==> src/rtl/hazard_stall_ctrl_if.sv <==
// D-stage hazard bundle between the pipeline and the stall controller.
// master = pipeline side, slave = stall controller.
interface hazard_stall_ctrl_if;
  logic [4:0] D_rs;
  logic [4:0] D_rt;
  logic [1:0] D_Tuse_rs;
  logic [1:0] D_Tuse_rt;
  logic       D_md;
  logic [4:0] E_A3;
  logic [1:0] E_Tnew;
  logic [4:0] M_A3;
  logic [1:0] M_Tnew;
  logic       E_md_start;
  logic       E_md_div;
  logic       pc_we;
  logic       if_id_we;
  logic       id_ex_clr;
  logic       md_busy;
  logic       stall;

  modport master (
    output D_rs, D_rt, D_Tuse_rs, D_Tuse_rt, D_md,
    output E_A3, E_Tnew, M_A3, M_Tnew,
    output E_md_start, E_md_div,
    input  pc_we, if_id_we, id_ex_clr, md_busy, stall
  );

  modport slave (
    input  D_rs, D_rt, D_Tuse_rs, D_Tuse_rt, D_md,
    input  E_A3, E_Tnew, M_A3, M_Tnew,
    input  E_md_start, E_md_div,
    output pc_we, if_id_we, id_ex_clr, md_busy, stall
  );
endinterface

==> src/rtl/hazard_stall_ctrl.sv <==
// Stall controller: Tuse/Tnew data hazards plus mult/div busy window.
// HAZARD_STALL_CNT_EN adds saturating stall_cycles/md_stall_cycles counters.
module hazard_stall_ctrl #(
  parameter int MULT_CYCLES = 5,
  parameter int DIV_CYCLES  = 10,
  parameter int CNT_W       = 4
) (
  input  logic clk,
  input  logic reset,
  hazard_stall_ctrl_if.slave bus
`ifdef HAZARD_STALL_CNT_EN
  ,
  output logic [31:0] stall_cycles,
  output logic [31:0] md_stall_cycles
`endif
);

  localparam logic [CNT_W-1:0] MULT_LD = CNT_W'(MULT_CYCLES);
  localparam logic [CNT_W-1:0] DIV_LD  = CNT_W'(DIV_CYCLES);

  logic [CNT_W-1:0] cnt;
  logic stall_rs;
  logic stall_rt;
  logic stall_md;
  logic stall;

  always_comb begin
    stall_rs = (bus.D_rs != 5'd0) &
      (((bus.D_rs == bus.E_A3) & (bus.D_Tuse_rs < bus.E_Tnew)) |
       ((bus.D_rs == bus.M_A3) & (bus.D_Tuse_rs < bus.M_Tnew)));
    stall_rt = (bus.D_rt != 5'd0) &
      (((bus.D_rt == bus.E_A3) & (bus.D_Tuse_rt < bus.E_Tnew)) |
       ((bus.D_rt == bus.M_A3) & (bus.D_Tuse_rt < bus.M_Tnew)));
    stall_md = bus.D_md & (bus.E_md_start | (cnt != '0));
    stall    = stall_rs | stall_rt | stall_md;
  end

  assign bus.md_busy   = (cnt != '0);
  assign bus.stall     = stall;
  assign bus.pc_we     = ~stall;
  assign bus.if_id_we  = ~stall;
  assign bus.id_ex_clr = stall;

  // A start seen while busy is dropped; the running count keeps going.
  always_ff @(posedge clk) begin
    if (reset) begin
      cnt <= '0;
    end else if (bus.E_md_start && (cnt == '0)) begin
      cnt <= bus.E_md_div ? DIV_LD : MULT_LD;
    end else if (cnt != '0) begin
      cnt <= cnt - 1'b1;
    end
  end

`ifdef HAZARD_STALL_CNT_EN
  always_ff @(posedge clk) begin
    if (reset) begin
      stall_cycles    <= '0;
      md_stall_cycles <= '0;
    end else begin
      if (stall && (stall_cycles != 32'hFFFF_FFFF))
        stall_cycles <= stall_cycles + 32'd1;
      if (stall_md && (md_stall_cycles != 32'hFFFF_FFFF))
        md_stall_cycles <= md_stall_cycles + 32'd1;
    end
  end
`endif

endmodule
==> src/flat_wrapper.sv <==
// flat-port wrapper written by rule: the top's interface ports become plain ports
module hazard_stall_ctrl_flat 
#(
  parameter int MULT_CYCLES = 5,
  parameter int DIV_CYCLES  = 10,
  parameter int CNT_W       = 4
)
  (clk, reset, bus_D_rs, bus_D_rt, bus_D_Tuse_rs, bus_D_Tuse_rt, bus_D_md, bus_E_A3, bus_E_Tnew, bus_M_A3, bus_M_Tnew, bus_E_md_start, bus_E_md_div, bus_pc_we, bus_if_id_we, bus_id_ex_clr, bus_md_busy, bus_stall);
  hazard_stall_ctrl_if bus_i ();
  input  logic clk;
  input  logic reset;
  input wire logic [$bits(bus_i.D_rs)-1:0] bus_D_rs;
  input wire logic [$bits(bus_i.D_rt)-1:0] bus_D_rt;
  input wire logic [$bits(bus_i.D_Tuse_rs)-1:0] bus_D_Tuse_rs;
  input wire logic [$bits(bus_i.D_Tuse_rt)-1:0] bus_D_Tuse_rt;
  input wire logic [$bits(bus_i.D_md)-1:0] bus_D_md;
  input wire logic [$bits(bus_i.E_A3)-1:0] bus_E_A3;
  input wire logic [$bits(bus_i.E_Tnew)-1:0] bus_E_Tnew;
  input wire logic [$bits(bus_i.M_A3)-1:0] bus_M_A3;
  input wire logic [$bits(bus_i.M_Tnew)-1:0] bus_M_Tnew;
  input wire logic [$bits(bus_i.E_md_start)-1:0] bus_E_md_start;
  input wire logic [$bits(bus_i.E_md_div)-1:0] bus_E_md_div;
  output wire logic [$bits(bus_i.pc_we)-1:0] bus_pc_we;
  output wire logic [$bits(bus_i.if_id_we)-1:0] bus_if_id_we;
  output wire logic [$bits(bus_i.id_ex_clr)-1:0] bus_id_ex_clr;
  output wire logic [$bits(bus_i.md_busy)-1:0] bus_md_busy;
  output wire logic [$bits(bus_i.stall)-1:0] bus_stall;
  assign bus_i.D_rs = bus_D_rs;
  assign bus_i.D_rt = bus_D_rt;
  assign bus_i.D_Tuse_rs = bus_D_Tuse_rs;
  assign bus_i.D_Tuse_rt = bus_D_Tuse_rt;
  assign bus_i.D_md = bus_D_md;
  assign bus_i.E_A3 = bus_E_A3;
  assign bus_i.E_Tnew = bus_E_Tnew;
  assign bus_i.M_A3 = bus_M_A3;
  assign bus_i.M_Tnew = bus_M_Tnew;
  assign bus_i.E_md_start = bus_E_md_start;
  assign bus_i.E_md_div = bus_E_md_div;
  assign bus_pc_we = bus_i.pc_we;
  assign bus_if_id_we = bus_i.if_id_we;
  assign bus_id_ex_clr = bus_i.id_ex_clr;
  assign bus_md_busy = bus_i.md_busy;
  assign bus_stall = bus_i.stall;
  hazard_stall_ctrl #(.MULT_CYCLES(MULT_CYCLES), .DIV_CYCLES(DIV_CYCLES), .CNT_W(CNT_W)) u_core (.clk(clk), .reset(reset), .bus(bus_i));
endmodule
==> config.mk <==
export PLATFORM = asap7
export DESIGN_NAME = hazard_stall_ctrl_flat
export DESIGN_NICKNAME = d
export VERILOG_FILES = /design/src/rtl/hazard_stall_ctrl_if.sv /design/src/rtl/hazard_stall_ctrl.sv /design/src/flat_wrapper.sv
export SDC_FILE = /design/constraint.sdc
export NUM_CORES = 1
export LEC_CHECK = 0
export ABC_AREA = 1
export CORE_ASPECT_RATIO = 1.4
export CORE_MARGIN = 1
export CORE_UTILIZATION = 47
export CORNER = WC
export DETAILED_ROUTE_END_ITERATION = 16
export DONT_BUFFER_PORTS = 1
export PLACE_DENSITY = 0.75
export SYNTH_ARGS = -nofsm -noshare
export SYNTH_HDL_FRONTEND = slang
export SYNTH_SLANG_ARGS = --single-unit
==> constraint.sdc <==
# times in ps, capacitances in fF
create_clock -name clk -period 752 [get_ports clk]
set_input_delay 75.2 -clock clk [delete_from_list [all_inputs] [get_ports clk]]
set_output_delay 75.2 -clock clk [all_outputs]
set_load 5 [all_outputs]
==> results.cfg, run 1 <==
[drt]
totalWireLength_microns = 280
via_count = 1037
antenna_left = 0
wl_m2_microns = 78
routedWlPerCell_microns = 1.44
vias_per_cell = 5.32
wl_m4_microns = 45
drc = 0
drtIter0Drc = 11
drt-pass1-iter-count = 2
m3WireLength_microns = 136

[synthesis]
synth_area_sq_um = 15.5
ys_seq_elements = 4
netlist_instances = 148
synth.avg_cell_area_sq_um = 0.105
yosysUniqueCellTypes = 28
syn_nets = 181
ys_seq_area_frac = 0.0750
ys_warn_count = 1

[layout]
final_common_cell = NAND2x1
area_delta_synth_final_pct = 7.79
n_antenna_cell = 0
seq_area_sq_um = 1.17
final_cells = 195
reg.largest.list = u_core.cnt (4)
final_nets = 182
drive_gt1_frac = 0.259
multi_input_comb_area_sq_um = 12.5
final_cell_mix = NAND2x1 (31), INVx1 (25), NOR2x1 (24), XOR2x2 (8), XNOR2x2 (8)
largest_register = u_core.cnt
nFillCells = 179
largest_reg_flops = 4

[pwr]
leakage_nw = 152
p_total_uw = 45.9
ir_drop_v = 0.000667
p_clk_frac = 0.109
p_per_area_nw_per_um2 = 2740
seq_power_share = 0.213
p_sw_uw = 20.3
intPower_uw = 25.4
p_sw_frac = 0.442
comb_power_share = 0.678

[worst_setup_path]
crit_required_ps = 677
setup.worst_path.end_class = output pin
r2r_cells = 6
cp.arrival_ps = 390
r2r_slack_ps = 443
start_kind = flip-flop
crit_type = reg2out
r2r_start = u_core.cnt[0]
worst-path-max-fanout = 3
regToRegEndpoint = u_core.cnt[3]

[placed_design]
dp_hpwl_microns = 262
dp.cells = 192
routabilityCongestion = 0.519
numPortBuffers = 0

[grt]
grt_max_degree = 7
overflow = 0
grt.total_usage = 0.0586
grt_pass1_vias = 1091
grt_pass1_wl_microns = 462

[clocking]
cts_setup_buffers = 0
cts_root_buf = BUFx2
clock_latency_ps = 50
hold_buffers = 0
h-tree-depth = 1
clk_pin_slew_ps = 14
cts_buffer_depth = 2
cts_tree = built
post_cts_resized = 0
cts_buffers = 3
cts_sinks = 4

[status]
status = completed

[sta]
fin_tns_setup_ps = 0
tightest_slew_ps = 60.6
finClkSkew_ps = 1.85
relSlewSlack = 0.811
period_share = 0.619
final.min_clock_period_ps = 466
finalSetupViolCount = 0
drv_slew = 0
hold_viol = 0
rsz0062_at_grt = no
fmax_mhz = 2150

[die]
num_io_pins = 38
std_cell_rows = 24
die_y_microns = 8.80
die_w_microns = 6.86
die_area_sq_um = 60.4
initial_core_util = 0.499
coreArea_sq_um = 31.1

[run]
drv_cap = 0

[min_path]
whs_endpoint = u_core.cnt[1]
worstHoldStart = reset
hold_class = in2reg
hold_depth = 2
==> power by group through the flow <==
stage / logic (mW) / clock network [mW] / registers [mW]
floorplan: 0.0306 / 0 / 0.00977
global placement: 0.0305 / 0 / 0.00981
detailed placement: 0.0312 / 0 / 0.00991
CTS: 0.0313 / 0.00503 / 0.00980
global route: 0.0324 / 0.00528 / 0.00986
finish: 0.0311 / 0.00502 / 0.00977
==> metal layers <==
layer | part of all wire | global-route usage | vias up
M2 | 0.28 | 0.0926 | 517
M1 | - | - | 436
M5 | 0.071 | 0.0256 | 0
M6 | 0 | 0 | 0
M3 | 0.49 | 0.126 | 62
M7 | 0 | 0 | -
M4 | 0.16 | 0.0405 | 22
==> critical path, stage by stage, from the launching register on <==
cell	delay [ps]
DFFHQNx1	92
AND2x4	44
NAND2x2	21
NOR2x2	28
NAND2x2	25
AND2x4	33
INVx2	10
NAND3x1	84
==> how the worst max path moves through the flow <==
stage,startpoint,to,cells after the start
4_1_cts,u_core.cnt[0],bus_stall,7
6_report,u_core.cnt[0],bus_id_ex_clr,7
3_5_place_dp,u_core.cnt[0],bus_stall,7
3_3_place_gp,u_core.cnt[0],bus_stall,7
2_1_floorplan,u_core.cnt[0],bus_stall,8
5_1_grt,u_core.cnt[0],bus_id_ex_clr,7
==> final cells by class <==
class | count | area share
Tap cell | 48 | 0.0836
Multi-Input combinational cell | 109 | 0.748
Inverter | 31 | 0.0862
Sequential cell | 4 | 0.0696
Clock buffer | 3 | 0.0131
==> synthesized netlist by cell type, drive strengths merged <==
cell type | n | area (sq um)
NAND3 | 5 | 0.802
AOI22 | 1 | 0.146
NAND2 | 34 | 3.15
AND2 | 4 | 0.525
XNOR2 | 11 | 1.81
DFFHQN | 4 | 1.17
OAI22 | 2 | 0.292
OAI21 | 3 | 0.350
OA21 | 2 | 0.204
XOR2 | 8 | 1.28
AO21 | 1 | 0.0875
INV | 31 | 1.44
AND4 | 2 | 0.233
OR4 | 2 | 0.204
NOR3 | 3 | 0.481
BUF | 4 | 0.408
AND3 | 2 | 0.190
NOR2 | 25 | 2.25
AOI21 | 3 | 0.350
AOI211 | 1 | 0.175
==> through the flow <==
stage	util	hold slack, ps	worst slack [ps]	cell area (sq um)
2_1_floorplan	-	95.4	322	15.5
5_1_grt	0.538	50.0	275	16.8
4_1_cts	0.538	50.9	286	16.8
6_report	0.538	51.5	286	16.8
3_3_place_gp	0.531	97.2	350	16.5
3_5_place_dp	0.531	99.3	342	16.5
==> cells by family after synthesis <==
kind of cell    after synthesis  synth area share
flops                         4            0.0750
compound gates               13             0.103
buf+inv                      35             0.119
simple gates                 77             0.504
xor+xnor                     19             0.199
(Power assumes the default switching activity.)
==> run 2: changes to the inputs <==
==> constraint.sdc (replaced) <==
# times in ps, capacitances in fF
create_clock -name clk -period 485 [get_ports clk]
set_input_delay 48.5 -clock clk [delete_from_list [all_inputs] [get_ports clk]]
set_output_delay 48.5 -clock clk [all_outputs]
set_load 5 [all_outputs]
==> run 2 against run 1 <==
Against the previous run:
- sequential share of layout area is the same
- cell area is the same
- clock power grew 53%
- register-to-register slack lost 270 ps
- worst hold slack lost 27 ps
- first-iteration DRC count grew 55%
- combinational power grew 54%
- die area is the same
- count of clock-buffer cells in the layout is the same
- wire length shrank 2.5%
- critical path type unchanged
==> results.cfg, run 2 (synthesis results as in run 1) <==
[die]
std_cell_rows = 24
num_io_pins = 38
initial_core_util = 0.499
die_y_microns = 8.80
die_w_microns = 6.86
die_area_sq_um = 60.4
coreArea_sq_um = 31.1

[clocking]
cts_buffer_depth = 2
clock_latency_ps = 49
clk_pin_slew_ps = 14
cts_tree = built
post_cts_resized = 0
cts_root_buf = BUFx2
hold_buffers = 0
h-tree-depth = 1
cts_setup_buffers = 0
cts_sinks = 4
cts_buffers = 3

[sta]
hold_viol = 0
whs_ps = 24.2
relSlewSlack = 0.811
fmax_mhz = 2290
finClkSkew_ps = 1.75
finalSetupViolCount = 0
fin_tns_setup_ps = 0
setup_ws_ps = 48.5
period_share = 0.900
drv_slew = 0
final.min_clock_period_ps = 436
tightest_slew_ps = 60.5
rsz0062_at_grt = no

[grt]
grt_pass1_wl_microns = 437
overflow = 0
grt_pass1_vias = 1118
grt_max_degree = 7
grt.total_usage = 0.0553

[worst_setup_path]
cp.arrival_ps = 388
crit_type = reg2out
crit_required_ps = 437
worst-path-max-fanout = 3
start_kind = flip-flop
setup.worst_path.end_class = output pin

[placed_design]
placed_cell_area_sq_um = 16.5
numPortBuffers = 0
dpl_worst_slack_ps = 102
routabilityCongestion = 0.519
dp_hpwl_microns = 262
dp.cells = 192

[run]
drv_cap = 0

[min_path]
hold_class = in2reg

[drt]
routedWlPerCell_microns = 1.40
totalWireLength_microns = 273
vias_per_cell = 5.31
antenna_left = 0
drt-pass1-iter-count = 3
via_count = 1035
drtIter0Drc = 17
drc = 0

[pwr]
ir_drop_v = 0.00118
p_per_area_nw_per_um2 = 4230
leakage_nw = 152
p_total_uw = 70.9

[layout]
final_cell_mix = NAND2x1 (31), INVx1 (25), NOR2x1 (24), XOR2x2 (8), XNOR2x2 (8)
n_antenna_cell = 0
reg.largest.list = u_core.cnt (4)
finish.utilization = 0.538
design_area_sq_um = 16.8
largest_register = u_core.cnt
final_nets = 182
area_delta_synth_final_pct = 7.79
drive_gt1_frac = 0.259
final_common_cell = NAND2x1
largest_reg_flops = 4
final_cells = 195

[status]
status = completed
-- run 2: area by class of cell --
class	count	area, sq um
Sequential cell	4	1.17
Fill cell	189	14.4
Inverter	31	1.44
Tap cell	48	1.40
Multi-Input combinational cell	109	12.5
Clock buffer	3	0.219
-- run 2: final timing paths --
path / start / cells after the start / slack [ps] / to
worst min-delay path: reset / 2 / 24 / u_core.cnt[1]
worst max-delay path: u_core.cnt[0] / 7 / 49 / bus_stall
worst max register to register: u_core.cnt[0] / 6 / 177 / u_core.cnt[3]
worst min register to register: u_core.cnt[0] / 1 / 99 / u_core.cnt[0]
-- run 2: metal layers --
layer | wire [microns] | track usage
M6 | 0 | 0
M4 | 44 | 0.0392
M2 | 74 | 0.0843
M7 | 0 | 0
M5 | 20 | 0.0242
M3 | 134 | 0.121
-- run 2: power by group --
part | switching (mW) | internal (mW)
Sequential | 0.00234 | 0.0128
Clock | 0.00284 | 0.00483
Combinational | 0.0261 | 0.0218
Total | 0.0313 | 0.0394
-- run 2: worst max-delay path, cell delays in order (launching register included) --
cell,delay (ps)
DFFHQNx1,91
AND2x4,44
NAND2x2,21
NOR2x2,28
NAND2x2,25
AND2x4,33
INVx2,10
NAND3x1,83
==> run 3: changes to the inputs <==
--- a/config.mk
+++ b/config.mk
@@ -5,8 +5,7 @@
 export SDC_FILE = /design/constraint.sdc
 export NUM_CORES = 1
 export LEC_CHECK = 0
-export ABC_AREA = 1
-export CORE_ASPECT_RATIO = 1.4
+export ABC_AREA = 0
 export CORE_MARGIN = 1
 export CORE_UTILIZATION = 47
 export CORNER = WC
==> run 3 against run 2 <==
Against the previous run:
- combinational power fell by 26%
- total power fell by 17%
- count of clock-buffer cells in the layout did not move
- cell count fell by 49%
- synthesized area fell by 43%
- flip-flop and latch count did not move
- non-clock buffer count rose by 1
- largest cell class unchanged
- die area fell by 33%
- worst hold slack got worse by 14 ps
==> results.cfg, run 3 <==
[synthesis]
synth-main-ff-cell = DFFHQNx1
synth.avg_cell_area_sq_um = 0.131
netlist_instances = 68
synth_top_area_cell = XNOR2x2
ys_seq_elements = 4
synth.area.top_cells = XNOR2x2 (33%), DFFHQNx1 (13%), OA21x2 (8.0%)
post-synth-top-count-cell = XNOR2x2
synth_area_sq_um = 8.88
synth_common_cells = XNOR2x2 (18), INVx1 (7), OA21x2 (7)
yosysUniqueCellTypes = 21
async_flop_share = 0
synth_top_area_frac = 0.325
syn_nets = 101
ys_warn_count = 1
ys_seq_area_frac = 0.131

[die]
num_io_pins = 38
die_w_microns = 6.35
std_cell_rows = 15
die_area_sq_um = 40.3
coreArea_sq_um = 17.5
die_y_microns = 6.35
initial_core_util = 0.507

[worst_setup_path]
crit_required_ps = 437
crit_type = reg2out
setup.worst_path.end_class = output pin
start_kind = flip-flop
cp.arrival_ps = 339
worst-path-max-fanout = 4

[clocking]
cts_tree = built
hold_buffers = 0
post_cts_resized = 0
cts_buffers = 3
h-tree-depth = 1
cts_setup_buffers = 0
cts_root_buf = BUFx2
clk_pin_slew_ps = 15
clock_latency_ps = 50
cts_sinks = 4
cts_buffer_depth = 2

[pwr]
leakage_nw = 95.6
p_per_area_nw_per_um2 = 5940
ir_drop_v = 0.00278

[drt]
antenna_left = 0
vias_per_cell = 6.17
via_count = 617
totalWireLength_microns = 168
routedWlPerCell_microns = 1.68
drc = 0
drt-pass1-iter-count = 2
drtIter0Drc = 8

[grt]
grt_pass1_vias = 660
grt_pass1_wl_microns = 267
overflow = 0
grt.total_usage = 0.0533
grt_max_degree = 5

[placed_design]
routabilityCongestion = 0.509
dpl_worst_slack_ps = 146
placed_cell_area_sq_um = 9.68
dp_hpwl_microns = 160
numPortBuffers = 0

[layout]
n_antenna_cell = 0
final_common_cell = XNOR2x2
final_cell_mix = XNOR2x2 (18), INVx1 (7), OA21x2 (7), AND2x2 (6)
area_delta_synth_final_pct = 11.5
drive_gt1_frac = 0.571
nFillCells = 107
final_nets = 105
design_area_sq_um = 9.90
finish.utilization = 0.566
reg.largest.list = u_core.cnt (4)
largest_register = u_core.cnt
largest_reg_flops = 4

[sta]
drv_slew = 0
fmax_mhz = 2580
relSlewSlack = 0.719
rsz0062_at_grt = no
fin_tns_setup_ps = 0
period_share = 0.799
setup_ws_ps = 97.6
final.min_clock_period_ps = 387
hold_viol = 0
finalSetupViolCount = 0
finClkSkew_ps = 2.35
tightest_slew_ps = 90.0

[min_path]
hold_class = in2reg

[status]
status = completed

[run]
drv_cap = 0
run 3: path summary, 6_finish.rpt:
| kind | startpoint | to | slack, ps | depth (start not counted) |
|---|---|---|---|---|
| max | u_core.cnt[0] | bus_id_ex_clr | 98 | 4 |
| min reg2reg | u_core.cnt[0] | u_core.cnt[0] | 106 | 1 |
| max reg2reg | u_core.cnt[0] | u_core.cnt[1] | 173 | 5 |
| min | reset | u_core.cnt[1] | 11 | 2 |
run 3: stage by stage:
stage | hold WS [ps] | power (mW) | std cells
3_5_place_dp | 65.1 | 0.0514 | 97
5_1_grt | 8.56 | 0.0610 | 100
6_report | 10.5 | 0.0588 | 100
4_1_cts | 9.94 | 0.0591 | 100
3_3_place_gp | 65.0 | 0.0513 | 97
2_1_floorplan | 63.4 | 0.0500 | 68
run 3: logic make-up (layout without fill, tap and decap cells):
family                     Yosys count  count (layout)  synth area share
AOI/OAI and AO/OA                   14              14             0.192
xor gates and xnor gates            21              21             0.384
adders and majority gates            1               1            0.0148
buffers and inverters                9              11            0.0509
DFF                                  4               4             0.131
and+or+nand+nor                     19              19             0.227
run 3: power breakdown:
| part | internal [mW] | switching (mW) | leakage, nW |
|---|---|---|---|
| registers | 0.0130 | 0.00234 | 11.1 |
| logic | 0.0188 | 0.0167 | 81.6 |
| clock network | 0.00483 | 0.00289 | 2.83 |
run 3: layer usage:
| layer | global-route usage | routed length [microns] | up-vias |
|---|---|---|---|
| M6 | 0 | 0 | 0 |
| M5 | 0.0485 | 27 | 0 |
| M1 | - | - | 236 |
| M7 | 0 | 0 | - |
| M3 | 0.0837 | 59 | 67 |
| M4 | 0.0474 | 31 | 23 |
| M2 | 0.0902 | 50 | 291 |
run 3: critical path, stage by stage (launching register included):
cell      delay, ps
DFFHQNx1         91
AND3x1           51
AND2x2           42
NAND2x1          19
AO221x2          84
run 3: final cells by class:
class	count	area (sq um)	area share
Tap cell	30	0.875	0.0884
Inverter	7	0.306	0.0309
Sequential cell	4	1.17	0.118
Multi-Input combinational cell	55	7.26	0.733
Timing Repair Buffer	1	0.0729	0.00736
Clock buffer	3	0.219	0.0221
